## src/rtl/pwm_cfg_if.sv

```systemverilog
// pwm_cfg_if: config record, commit events and active PWM parameters between parser, scheduler and channels
interface pwm_cfg_if #(
    parameter int CH_NUM = 8,
    parameter int CNT_W  = 28
);
    logic                    cfg_vld;
    logic [7:0]              cfg_channel;
    logic                    cfg_en;
    logic [CNT_W-1:0]        cfg_period;
    logic [CNT_W-1:0]        cfg_hlevel;
    logic [CH_NUM-1:0]       ch_cycle_end;
    logic                    commit_all;
    logic [CH_NUM-1:0]       ch_en;
    logic [CH_NUM*CNT_W-1:0] ch_period;
    logic [CH_NUM*CNT_W-1:0] ch_hlevel;
    logic [CH_NUM-1:0]       ch_load;
    logic [CH_NUM-1:0]       pending;
    logic                    cfg_err;
    logic [15:0]             ovr_cnt;
    logic [15:0]             err_cnt;

    modport master (
        output cfg_vld, cfg_channel, cfg_en, cfg_period, cfg_hlevel, ch_cycle_end, commit_all,
        input  ch_en, ch_period, ch_hlevel, ch_load, pending, cfg_err, ovr_cnt, err_cnt
    );

    modport slave (
        input  cfg_vld, cfg_channel, cfg_en, cfg_period, cfg_hlevel, ch_cycle_end, commit_all,
        output ch_en, ch_period, ch_hlevel, ch_load, pending, cfg_err, ovr_cnt, err_cnt
    );
endinterface

```

## src/rtl/pwm_cfg_sched.sv

```systemverilog
// pwm_cfg_sched: sanitizes PWM config records into per-channel shadows and commits them at safe points
module pwm_cfg_sched #(
    parameter int CH_NUM    = 8,
    parameter int CNT_W     = 28,
    parameter int SYNC_MODE = 0
) (
    input logic clk,
    input logic rst,
    pwm_cfg_if.slave bus
);
    localparam logic [8:0] CH_LIM = 9'(CH_NUM);

    logic             s0_vld, s0_en, s0_bad, s0_ok, san_en, ovr_inc;
    logic [7:0]       s0_ch;
    logic [CNT_W-1:0] s0_per, s0_hl, san_hl;
    logic [CNT_W-1:0] sh_per [CH_NUM];
    logic [CNT_W-1:0] sh_hl [CH_NUM];
    logic [CNT_W-1:0] act_per [CH_NUM];
    logic [CNT_W-1:0] act_hl [CH_NUM];
    logic [CH_NUM-1:0] sh_en, wr, commit;

    always_comb begin
        wr      = '0;
        commit  = '0;
        s0_bad  = s0_vld && ({1'b0, s0_ch} >= CH_LIM);
        s0_ok   = s0_vld && !s0_bad;
        san_en  = s0_en && (s0_per != '0);
        san_hl  = (s0_per == '0) ? '0 : (s0_hl > s0_per) ? s0_per : s0_hl;
        // a disabled channel has no period in flight, so it may take its config immediately
        for (int i = 0; i < CH_NUM; i++) begin
            wr[i]     = s0_ok && (s0_ch == 8'(i));
            commit[i] = bus.pending[i] && (!bus.ch_en[i] || bus.commit_all ||
                        ((SYNC_MODE == 0) && bus.ch_cycle_end[i]));
        end
        ovr_inc = |(wr & bus.pending & ~commit);
    end

    for (genvar i = 0; i < CH_NUM; i++) begin : g_pack
        assign bus.ch_period[i*CNT_W +: CNT_W] = act_per[i];
        assign bus.ch_hlevel[i*CNT_W +: CNT_W] = act_hl[i];
    end

    always_ff @(posedge clk or posedge rst) begin
        if (rst) begin
            s0_vld      <= 1'b0;
            s0_ch       <= '0;
            s0_en       <= 1'b0;
            s0_per      <= '0;
            s0_hl       <= '0;
            sh_en       <= '0;
            bus.ch_en   <= '0;
            bus.ch_load <= '0;
            bus.pending <= '0;
            bus.cfg_err <= 1'b0;
            bus.ovr_cnt <= '0;
            bus.err_cnt <= '0;
            for (int i = 0; i < CH_NUM; i++) begin
                sh_per[i]  <= '0;
                sh_hl[i]   <= '0;
                act_per[i] <= '0;
                act_hl[i]  <= '0;
            end
        end else begin
            s0_vld      <= bus.cfg_vld;
            s0_ch       <= bus.cfg_channel;
            s0_en       <= bus.cfg_en;
            s0_per      <= bus.cfg_period;
            s0_hl       <= bus.cfg_hlevel;
            bus.cfg_err <= s0_bad;
            bus.ch_load <= commit;
            bus.pending <= wr | (bus.pending & ~commit);
            if (s0_bad && bus.err_cnt != 16'hFFFF)
                bus.err_cnt <= bus.err_cnt + 16'd1;
            if (ovr_inc && bus.ovr_cnt != 16'hFFFF)
                bus.ovr_cnt <= bus.ovr_cnt + 16'd1;
            // commit reads the pre-write shadow, so a same-edge record stays pending
            for (int i = 0; i < CH_NUM; i++) begin
                if (commit[i]) begin
                    bus.ch_en[i] <= sh_en[i];
                    act_per[i]   <= sh_per[i];
                    act_hl[i]    <= sh_hl[i];
                end
                if (wr[i]) begin
                    sh_en[i]  <= san_en;
                    sh_per[i] <= s0_per;
                    sh_hl[i]  <= san_hl;
                end
            end
        end
    end
endmodule

```

## src/flat_wrapper.sv

```systemverilog
// flat-port wrapper written by rule: the top's interface ports become plain ports
module pwm_cfg_sched_flat 
#(
    parameter int CH_NUM    = 8,
    parameter int CNT_W     = 28,
    parameter int SYNC_MODE = 0
)
  (clk, rst, bus_cfg_vld, bus_cfg_channel, bus_cfg_en, bus_cfg_period, bus_cfg_hlevel, bus_ch_cycle_end, bus_commit_all, bus_ch_en, bus_ch_period, bus_ch_hlevel, bus_ch_load, bus_pending, bus_cfg_err, bus_ovr_cnt, bus_err_cnt);
  pwm_cfg_if #(.CH_NUM(CH_NUM), .CNT_W(CNT_W)) bus_i ();
  input logic clk;
  input logic rst;
  input wire logic [$bits(bus_i.cfg_vld)-1:0] bus_cfg_vld;
  input wire logic [$bits(bus_i.cfg_channel)-1:0] bus_cfg_channel;
  input wire logic [$bits(bus_i.cfg_en)-1:0] bus_cfg_en;
  input wire logic [$bits(bus_i.cfg_period)-1:0] bus_cfg_period;
  input wire logic [$bits(bus_i.cfg_hlevel)-1:0] bus_cfg_hlevel;
  input wire logic [$bits(bus_i.ch_cycle_end)-1:0] bus_ch_cycle_end;
  input wire logic [$bits(bus_i.commit_all)-1:0] bus_commit_all;
  output wire logic [$bits(bus_i.ch_en)-1:0] bus_ch_en;
  output wire logic [$bits(bus_i.ch_period)-1:0] bus_ch_period;
  output wire logic [$bits(bus_i.ch_hlevel)-1:0] bus_ch_hlevel;
  output wire logic [$bits(bus_i.ch_load)-1:0] bus_ch_load;
  output wire logic [$bits(bus_i.pending)-1:0] bus_pending;
  output wire logic [$bits(bus_i.cfg_err)-1:0] bus_cfg_err;
  output wire logic [$bits(bus_i.ovr_cnt)-1:0] bus_ovr_cnt;
  output wire logic [$bits(bus_i.err_cnt)-1:0] bus_err_cnt;
  assign bus_i.cfg_vld = bus_cfg_vld;
  assign bus_i.cfg_channel = bus_cfg_channel;
  assign bus_i.cfg_en = bus_cfg_en;
  assign bus_i.cfg_period = bus_cfg_period;
  assign bus_i.cfg_hlevel = bus_cfg_hlevel;
  assign bus_i.ch_cycle_end = bus_ch_cycle_end;
  assign bus_i.commit_all = bus_commit_all;
  assign bus_ch_en = bus_i.ch_en;
  assign bus_ch_period = bus_i.ch_period;
  assign bus_ch_hlevel = bus_i.ch_hlevel;
  assign bus_ch_load = bus_i.ch_load;
  assign bus_pending = bus_i.pending;
  assign bus_cfg_err = bus_i.cfg_err;
  assign bus_ovr_cnt = bus_i.ovr_cnt;
  assign bus_err_cnt = bus_i.err_cnt;
  pwm_cfg_sched #(.CH_NUM(CH_NUM), .CNT_W(CNT_W), .SYNC_MODE(SYNC_MODE)) u_core (.clk(clk), .rst(rst), .bus(bus_i));
endmodule
```

## config.mk

```make
export PLATFORM = ihp-sg13g2
export DESIGN_NAME = pwm_cfg_sched_flat
export DESIGN_NICKNAME = d
export VERILOG_FILES = /design/src/rtl/pwm_cfg_if.sv /design/src/rtl/pwm_cfg_sched.sv /design/src/flat_wrapper.sv
export SDC_FILE = /design/constraint.sdc
export NUM_CORES = 2
export LEC_CHECK = 0
export ABC_AREA = 1
export BUFFER_PORTS_ARGS = -buffer_cell sg13g2_buf_2
export CELL_PAD_IN_SITES_DETAIL_PLACEMENT = 0
export CELL_PAD_IN_SITES_GLOBAL_PLACEMENT = 1
export CORE_UTILIZATION = 47
export DETAILED_ROUTE_END_ITERATION = 10
export GPL_ROUTABILITY_DRIVEN = 1
export PLACE_DENSITY = 0.8
export SYNTH_ARGS = -nofsm -noshare
export SYNTH_HDL_FRONTEND = slang
export SYNTH_SLANG_ARGS = --single-unit
```

## constraint.sdc

```tcl
create_clock -name clk -period 22.5 [get_ports clk]
set_input_delay 1.125 -clock clk [delete_from_list [all_inputs] [get_ports clk]]
set_output_delay 1.125 -clock clk [all_outputs]
set_load 0.01 [all_outputs]
```

## ihp-sg13g2_excerpts/config.mk

```make
# Excerpt of ihp-sg13g2/config.mk
# The design's config.mk overrides what is set with ?=.
export DONT_USE_CELLS += \
sg13g2_lgcp_1 \
sg13g2_sighold \
sg13g2_slgcp_1 \
sg13g2_dfrbp_2
export MIN_ROUTING_LAYER    ?= Metal2
export MAX_ROUTING_LAYER    ?= Metal5
```

## ihp-sg13g2_excerpts/tech.lef

```lef
# Excerpt of ihp-sg13g2/lef/sg13g2_tech.lef
LAYER Metal1
  TYPE ROUTING ;
  DIRECTION HORIZONTAL ;
  PITCH 0.42 ;
  WIDTH 0.16 ;
END Metal1
LAYER Metal2
  TYPE ROUTING ;
  DIRECTION VERTICAL ;
  PITCH 0.48 ;
  WIDTH 0.20 ;
END Metal2
LAYER Metal3
  TYPE ROUTING ;
  DIRECTION HORIZONTAL ;
  PITCH 0.42 ;
  WIDTH 0.20 ;
END Metal3
LAYER Metal4
  TYPE ROUTING ;
  DIRECTION VERTICAL ;
  PITCH 0.48 ;
  WIDTH 0.20 ;
END Metal4
LAYER Metal5
  TYPE ROUTING ;
  DIRECTION HORIZONTAL ;
  PITCH 0.42 ;
  WIDTH 0.20 ;
END Metal5
# Excerpt of ihp-sg13g2/lef/sg13g2_stdcell.lef
SITE CoreSite
  CLASS CORE ;
  SIZE 0.48 BY 3.78 ;
END CoreSite
```

## ihp-sg13g2_excerpts/setRC.tcl

```tcl
# Excerpt of ihp-sg13g2/setRC.tcl
# Resistance in kohm and capacitance in pF, per um of wire. Final timing uses extracted values instead.
set_layer_rc -layer Metal2 -resistance 2.53519E-03 -capacitance 1.69121E-04
set_layer_rc -layer Metal3 -resistance 1.54329E-03 -capacitance 1.82832E-04
set_layer_rc -layer Metal4 -resistance 6.31424E-04 -capacitance 1.66454E-04
set_layer_rc -layer Metal5 -resistance 6.84051E-04 -capacitance 8.57431E-05
set_wire_rc -signal -resistance 2.07259E-03 -capacitance 1.73072E-04
set_wire_rc -clock -resistance 2.48603E-03 -capacitance 1.44812E-04
```

## ihp-sg13g2_excerpts/cells.lib

```liberty
/* Excerpt of the cell library that the flow read, with its values unchanged. Cells: for some kinds
   of gate, the type with the most total area after synthesis. It also covers part of the worst
   setup path after synthesis. Some of that path's arcs have their delay table, with only the index
   points near the path's slews and loads. Of an arc's conditions, only those that set its delay on
   the path are kept. Further tables are examples, with their first few index points only. Other
   cells, attributes and tables are omitted. */
/* ihp-sg13g2/lib/sg13g2_stdcell_typ_1p20V_25C.lib */
library (sg13g2_stdcell_typ_1p20V_25C) {
  delay_model : table_lookup;
  capacitive_load_unit (1,pf);
  leakage_power_unit : "1pW";
  time_unit : "1ns";
  voltage_unit : "1V";
  nom_temperature : 25;
  nom_voltage : 1.2;
  operating_conditions (sg13g2_stdcell_typ_1p20V_25C) {
    process : 1;
    temperature : 25;
    voltage : 1.2;
  }
  lu_table_template (TIMING_DELAY_7x7ds1) {
    variable_1 : input_net_transition;
    variable_2 : total_output_net_capacitance;
  }
  power_lut_template (passive_POWER_7x1ds1) {
    variable_1 : input_transition_time;
  }
  cell (sg13g2_buf_1) {
    area : 7.2576;
    pin (X) {
      direction : "output";
      function : "A";
      max_capacitance : 0.3;
      timing () {
        related_pin : "A";
        timing_sense : positive_unate;
        timing_type : combinational;
        cell_rise (TIMING_DELAY_7x7ds1) {
          index_1 ("0.0186, 0.0966, 0.174, 0.3294, 0.6408");
          index_2 ("0.001, 0.0234, 0.039, 0.0648");
          values ( \
            "0.0497009, 0.115315, 0.158891, 0.230819", \
            "0.0829743, 0.149228, 0.192875, 0.26469", \
            "0.103788, 0.170779, 0.214343, 0.286279", \
            "0.132908, 0.202704, 0.246186, 0.317797", \
            "0.172056, 0.249008, 0.292117, 0.363637" \
          );
        }
      }
    }
    pin (A) {
      direction : "input";
      capacitance : 0.00226339;
    }
  }
  cell (sg13g2_dfrbpq_1) {
    area : 48.9888;
    cell_leakage_power : 510.516;
    pin (Q) {
      direction : "output";
      function : "IQ";
      max_capacitance : 0.3;
    }
    pin (CLK) {
      direction : "input";
      capacitance : 0.00276968;
      internal_power () {
        rise_power (passive_POWER_7x1ds1) {
          index_1 ("0.0186, 0.0966, 0.174");
          values ( \
            "0.0110468, 0.0106605, 0.0106869" \
          );
        }
      }
    }
    pin (D) {
      direction : "input";
      capacitance : 0.00141962;
    }
    pin (RESET_B) {
      direction : "input";
      capacitance : 0.00508666;
    }
    ff (IQ,IQN) {
      clear : "RESET_B'";
      clocked_on : "CLK";
      next_state : "D";
    }
  }
  cell (sg13g2_inv_1) {
    area : 5.4432;
    pin (Y) {
      direction : "output";
      function : "!(A)";
      max_capacitance : 0.3;
      timing () {
        related_pin : "A";
        timing_sense : negative_unate;
        timing_type : combinational;
        cell_rise (TIMING_DELAY_7x7ds1) {
          index_1 ("0.0186, 0.0966");
          index_2 ("0.0234, 0.039");
          values ( \
            "0.0848969, 0.128137", \
            "0.127379, 0.172342" \
          );
        }
      }
    }
    pin (A) {
      direction : "input";
      capacitance : 0.00286745;
    }
  }
  cell (sg13g2_mux2_1) {
    area : 18.144;
    cell_leakage_power : 246.339;
    pin (X) {
      direction : "output";
      function : "(!S*A0)+(S*A1)";
      max_capacitance : 0.3;
      timing () {
        related_pin : "S";
        timing_sense : negative_unate;
        timing_type : combinational;
        when : "(A0 * !A1)";
        cell_fall (TIMING_DELAY_7x7ds1) {
          index_1 ("0.174, 0.3294, 0.6408");
          index_2 ("0.001, 0.0234");
          values ( \
            "0.193266, 0.259153", \
            "0.223782, 0.289763", \
            "0.268417, 0.334422" \
          );
        }
      }
    }
    pin (A0) {
      direction : "input";
      capacitance : 0.00278055;
    }
    pin (A1) {
      direction : "input";
      capacitance : 0.00288461;
    }
    pin (S) {
      direction : "input";
      capacitance : 0.00505031;
    }
  }
  cell (sg13g2_nand2_1) {
    area : 7.2576;
    cell_leakage_power : 81.2456;
    pin (Y) {
      direction : "output";
      function : "!(A*B)";
      max_capacitance : 0.3;
      timing () {
        related_pin : "A";
        timing_sense : negative_unate;
        timing_type : combinational;
        cell_rise (TIMING_DELAY_7x7ds1) {
          index_1 ("0.0186, 0.0966, 0.174");
          index_2 ("0.001, 0.0234");
          values ( \
            "0.022718, 0.0868603", \
            "0.0437056, 0.129513", \
            "0.0541793, 0.163308" \
          );
        }
      }
    }
    pin (A) {
      direction : "input";
      capacitance : 0.00288593;
    }
    pin (B) {
      direction : "input";
      capacitance : 0.00297812;
    }
  }
  cell (sg13g2_nand3b_1) {
    area : 12.7008;
    pin (Y) {
      direction : "output";
      function : "!(!A_N*B*C)";
      max_capacitance : 0.3;
      timing () {
        related_pin : "B";
        timing_sense : negative_unate;
        timing_type : combinational;
        cell_fall (TIMING_DELAY_7x7ds1) {
          index_1 ("0.0966, 0.174, 0.3294");
          index_2 ("0.001, 0.0234, 0.039");
          values ( \
            "0.0810279, 0.225939, 0.319727", \
            "0.0980159, 0.25704, 0.352557", \
            "0.121287, 0.31072, 0.413477" \
          );
        }
      }
    }
    pin (A_N) {
      direction : "input";
      capacitance : 0.00222256;
    }
    pin (B) {
      direction : "input";
      capacitance : 0.00297309;
    }
    pin (C) {
      direction : "input";
      capacitance : 0.00298984;
    }
  }
  cell (sg13g2_o21ai_1) {
    area : 9.072;
    cell_leakage_power : 126.64;
    pin (Y) {
      direction : "output";
      function : "!((A1+A2)*B1)";
      max_capacitance : 0.3;
    }
    pin (A1) {
      direction : "input";
      capacitance : 0.00337155;
    }
    pin (A2) {
      direction : "input";
      capacitance : 0.0033406;
    }
    pin (B1) {
      direction : "input";
      capacitance : 0.00320963;
    }
  }
}
```

; ---- Cells and area after synthesis, for the excerpt's cell types
[synth_cell_usage]
columns = cell_type, count, total_area_um2
row1 = dfrbpq_1, 1027, 50311.5
row2 = mux2_1, 448, 8128.5
row3 = nand2_1, 822, 5965.7
row4 = o21ai_1, 261, 2367.8
row5 = buf_1, 198, 1437.0
row6 = inv_1, 103, 560.6
row7 = nand3b_1, 8, 101.6
row8 = other types (21), 534, 5229.1
row9 = all cells, 3401, 74101.9

; ---- Cell delays on the worst setup path before layout
; No wires, ideal clock.
[synth_path_start]
path_type = input -> register
port_arrival_ns = 1.1250
[synth_path_arcs]
columns = cell_type, arc, edges, input_transition_ns, fanout, load_pF, cell_delay_ns
row1 = inv_1, A to Y, fall to rise, 0.0000, 8, 0.0246, 0.0781
row2 = nand3b_1, B to Y, rise to fall, 0.1037, 2, 0.0057, 0.1132
row3 = nand2_1, A to Y, fall to rise, 0.0818, 1, 0.0023, 0.0444
row4 = buf_1, A to X, rise to rise, 0.0332, 5, 0.0115, 0.0866
row5 = buf_1, A to X, rise to rise, 0.0567, 10, 0.0482, 0.2010
row6 = buf_1, A to X, rise to rise, 0.2036, 10, 0.0450, 0.2373
row7 = mux2_1, S to X, rise to fall, 0.1917, 1, 0.0014, 0.1980
[synth_path_end]
arrival_ns = 2.0837
required_ns = 22.3781
path_slack_ns = 20.2944

==> results.json <==
{
  "postSynthNetCount": 3478,
  "finalHoldViolCount": 0,
  "p_leak_nw": 4890,
  "drt_pre_antenna_iters": 4,
  "yosys_warnings": 1,
  "cts_tree": "built",
  "cts_resized": 0,
  "powerDensity_nw_per_um2": 49.6,
  "design.core.area_um2": 156000,
  "cpPeakStageDelay_ns": 0.26,
  "start_util_pct": 47.5,
  "grt_first_pass_wirelength_um": 250000,
  "place_congestion": 0.572,
  "overflow": 0,
  "antenna_left": 0,
  "syn2layout_area_growth_pct": 19.1,
  "hp-class": "register to register",
  "fin_setup_tns_ns": 0,
  "clk_path_buf_depth": 4,
  "cp_cell_sequence": "buf_2 > inv_1 > buf_1 > buf_1 > buf_1 > buf_1 > buf_1 > buf_1 > buf_1 > buf_1 > buf_1",
  "wl_per_cell_um": 40.8,
  "max_freq_mhz": 315,
  "antenna_cells": 0,
  "layout_common_cells": "dfrbpq_1, nand2_1, buf_2, mux2_1, buf_1",
  "cpMaxStageDelayCell": "buf_1",
  "cts_made_buffers": 178,
  "rsz0062_at_grt": "no",
  "die_width_um": 432,
  "numPortBuffers": 581,
  "ys_seq_elements": 1027,
  "ir_worst_vdd_mv": 1.93,
  "drive_above_1_share_pct": 18.6,
  "layout_commonest_cell": "dfrbpq_1",
  "drtIter0Drc": 1670,
  "maxCapViolations": 0,
  "worst-setup-path-type": "input pin to async pin",
  "cts_max_level": 5,
  "finalSetupViolations": 0,
  "ios": 582,
  "synth_cells": 3401,
  "syn_area_per_cell_um2": 21.8,
  "row_count": 104,
  "min_period_ns": 3.17,
  "cp-start-kind": "input pin",
  "required_ns": 22.72,
  "fin_util_pct": 56.6,
  "postCtsSetupRepairBufs": 0,
  "die_y_um": 432,
  "path_max_fanout": 8,
  "grt_pass1_vias": 28900,
  "clkTransAtPathRegs_ns": 0.02,
  "worst_slew_pin_slew_ns": 0.666,
  "vias": 27800,
  "crit_buf_inv": 11,
  "hpwl_um": 136000,
  "drv_slew": 0,
  "insertion_delay_ns": 0.40,
  "grt_usage_pct": 11.9,
  "die_area_um2": 187000,
  "drc_errors": 0,
  "relSlewSlack_pct": 73.4,
  "skew_ns": 0.0127,
  "arrival_ns": 3.39,
  "grt_max_degree": 17,
  "violations": "max-fanout violations",
  "cp_top_family": "buffers and inverters",
  "avgViaCountPerCell": 6.45,
  "crit_path_end_kind": "async pin",
  "seq_area_frac_synth_pct": 67.9,
  "nets": 4390,
  "drv_fanout": 1,
  "cts.sinks": 1027,
  "antenna_found_initial": 0,
  "synth_area_um2": 74100,
  "synth_cell_type_count": 28,
  "cpMostUsedCell": "buf_1",
  "postCtsHoldBufs": 0,
  "taps": 0,
  "post-route-period-util_pct": 14.1,
  "status": "finished, violations left",
  "wl_um": 176000,
  "clock-root-buffer": "buf_16"
}
-- cell families (layout without fill, tap and decap cells) --
| logic type | Yosys count | count (layout) | share of synthesized area, % |
|---|---|---|---|
| AO/OA/AOI/OAI | 274 | 274 | 3.36 |
| XOR/XNOR | 23 | 23 | 0.451 |
| buffers and inverters | 374 | 1286 | 3.88 |
| flip-flops | 1027 | 1027 | 67.9 |
| multiplexers | 448 | 448 | 11.0 |
| AND/OR/NAND/NOR | 1255 | 1255 | 13.4 |
-- path summary, 6_finish.rpt --
kind                            slack (ns)                                   end                           start  depth (start not counted)
worst min register to register        0.29        u_core.sh_per[120]$_DFFE_PP0P_  u_core.sh_per[120]$_DFFE_PP0P_                          2
max in group clk                     19.52  u_core.bus.ch_period[51]$_DFFE_PP0P_                  bus_commit_all                          9
worst max-delay path                 19.33       u_core.bus.ch_load[0]$_DFF_PP0_                             rst                         11
worst max register to register       19.89    u_core.bus.ovr_cnt[13]$_DFFE_PP0P_       u_core.s0_ch[6]$_DFF_PP0_                         14
min in group asynchronous             1.09  u_core.bus.ch_hlevel[91]$_DFFE_PP0P_                             rst                          2
worst min-delay path                  0.29        u_core.sh_per[120]$_DFFE_PP0P_  u_core.sh_per[120]$_DFFE_PP0P_                          2
-- layer usage --
layer	GRT usage (%)	vias to the layer above	wire (µm)
Metal5	0.0289	-	110
Metal3	20.1	516	82600
Metal4	0.251	2	4510
Metal1	-	13900	-
Metal2	28.0	13400	88800
-- power by group --
group	total [mW]	internal [mW]	switching, mW
clock	1.72	1.16	0.554
combinational	0.111	0.0313	0.0791
sequential	2.55	2.53	0.0201
-- state kept, by name, indices dropped and copies added (netlist names), 8 cells and up --
register / count
u_core.s0_ch: 8
u_core.bus.ch_en: 8
u_core.sh_hl: 224
u_core.s0_per: 28
u_core.bus.ch_load: 8
u_core.bus.ch_period: 224
u_core.bus.ch_hlevel: 224
u_core.bus.err_cnt: 16
u_core.bus.ovr_cnt: 16
u_core.s0_hl: 28
u_core.bus.pending: 8
u_core.sh_en: 8
u_core.sh_per: 224
-- synthesized netlist by cell type --
cell / number / share of area, %
xnor2_1: 11 / 0.22
buf_8: 1 / 0.032
nor3_1: 7 / 0.086
nand3b_1: 8 / 0.14
nand4_1: 8 / 0.12
nand3_1: 288 / 3.5
inv_1: 103 / 0.76
buf_16: 1 / 0.061
nand2_2: 26 / 0.38
nor4_1: 5 / 0.073
nand2b_1: 12 / 0.15
mux2_1: 448 / 11
xor2_1: 12 / 0.24
nor3_2: 4 / 0.088
dfrbpq_1: 1027 / 68
a22oi_1: 1 / 0.015
nand2_1: 822 / 8.1
nor2b_2: 6 / 0.10
o21ai_1: 261 / 3.2
a21oi_1: 12 / 0.15
inv_2: 6 / 0.059
buf_1: 198 / 1.9
buf_4: 32 / 0.63
buf_2: 33 / 0.40
and3_1: 1 / 0.017
and2_1: 2 / 0.024
nor2b_1: 21 / 0.26
nor2_1: 45 / 0.44
-- layout make-up --
type / count / area [µm²]
Timing Repair Buffer: 997 / 8290
Multi-Input combinational cell: 2000 / 20900
Clock buffer: 180 / 8160
Sequential cell: 1027 / 50300
Inverter: 109 / 604
Fill cell: 7743 / 67600
-- tightest hold or removal path: cells and delay by family (launching register included) --
family          cells  cell delay, ns
flops               1            0.17
simple gates        1            0.04
compound gates      1            0.04
-- per-stage QoR --
stage	total power, mW	instance area [µm²]	setup WS [ns]	hold slack [ns]	std cells
final	4.38	88300	19.33	0.287	4313
after global routing	4.46	88300	19.21	0.292	4313
after CTS	4.38	88300	19.41	0.250	4313
after detailed placement	2.68	80100	18.92	0.281	4133
after global placement	2.67	80100	19.02	0.276	4133
after floorplan	2.77	74100	3.98	0.268	3401
No activity file was read; power rests on OpenSTA's default activity.
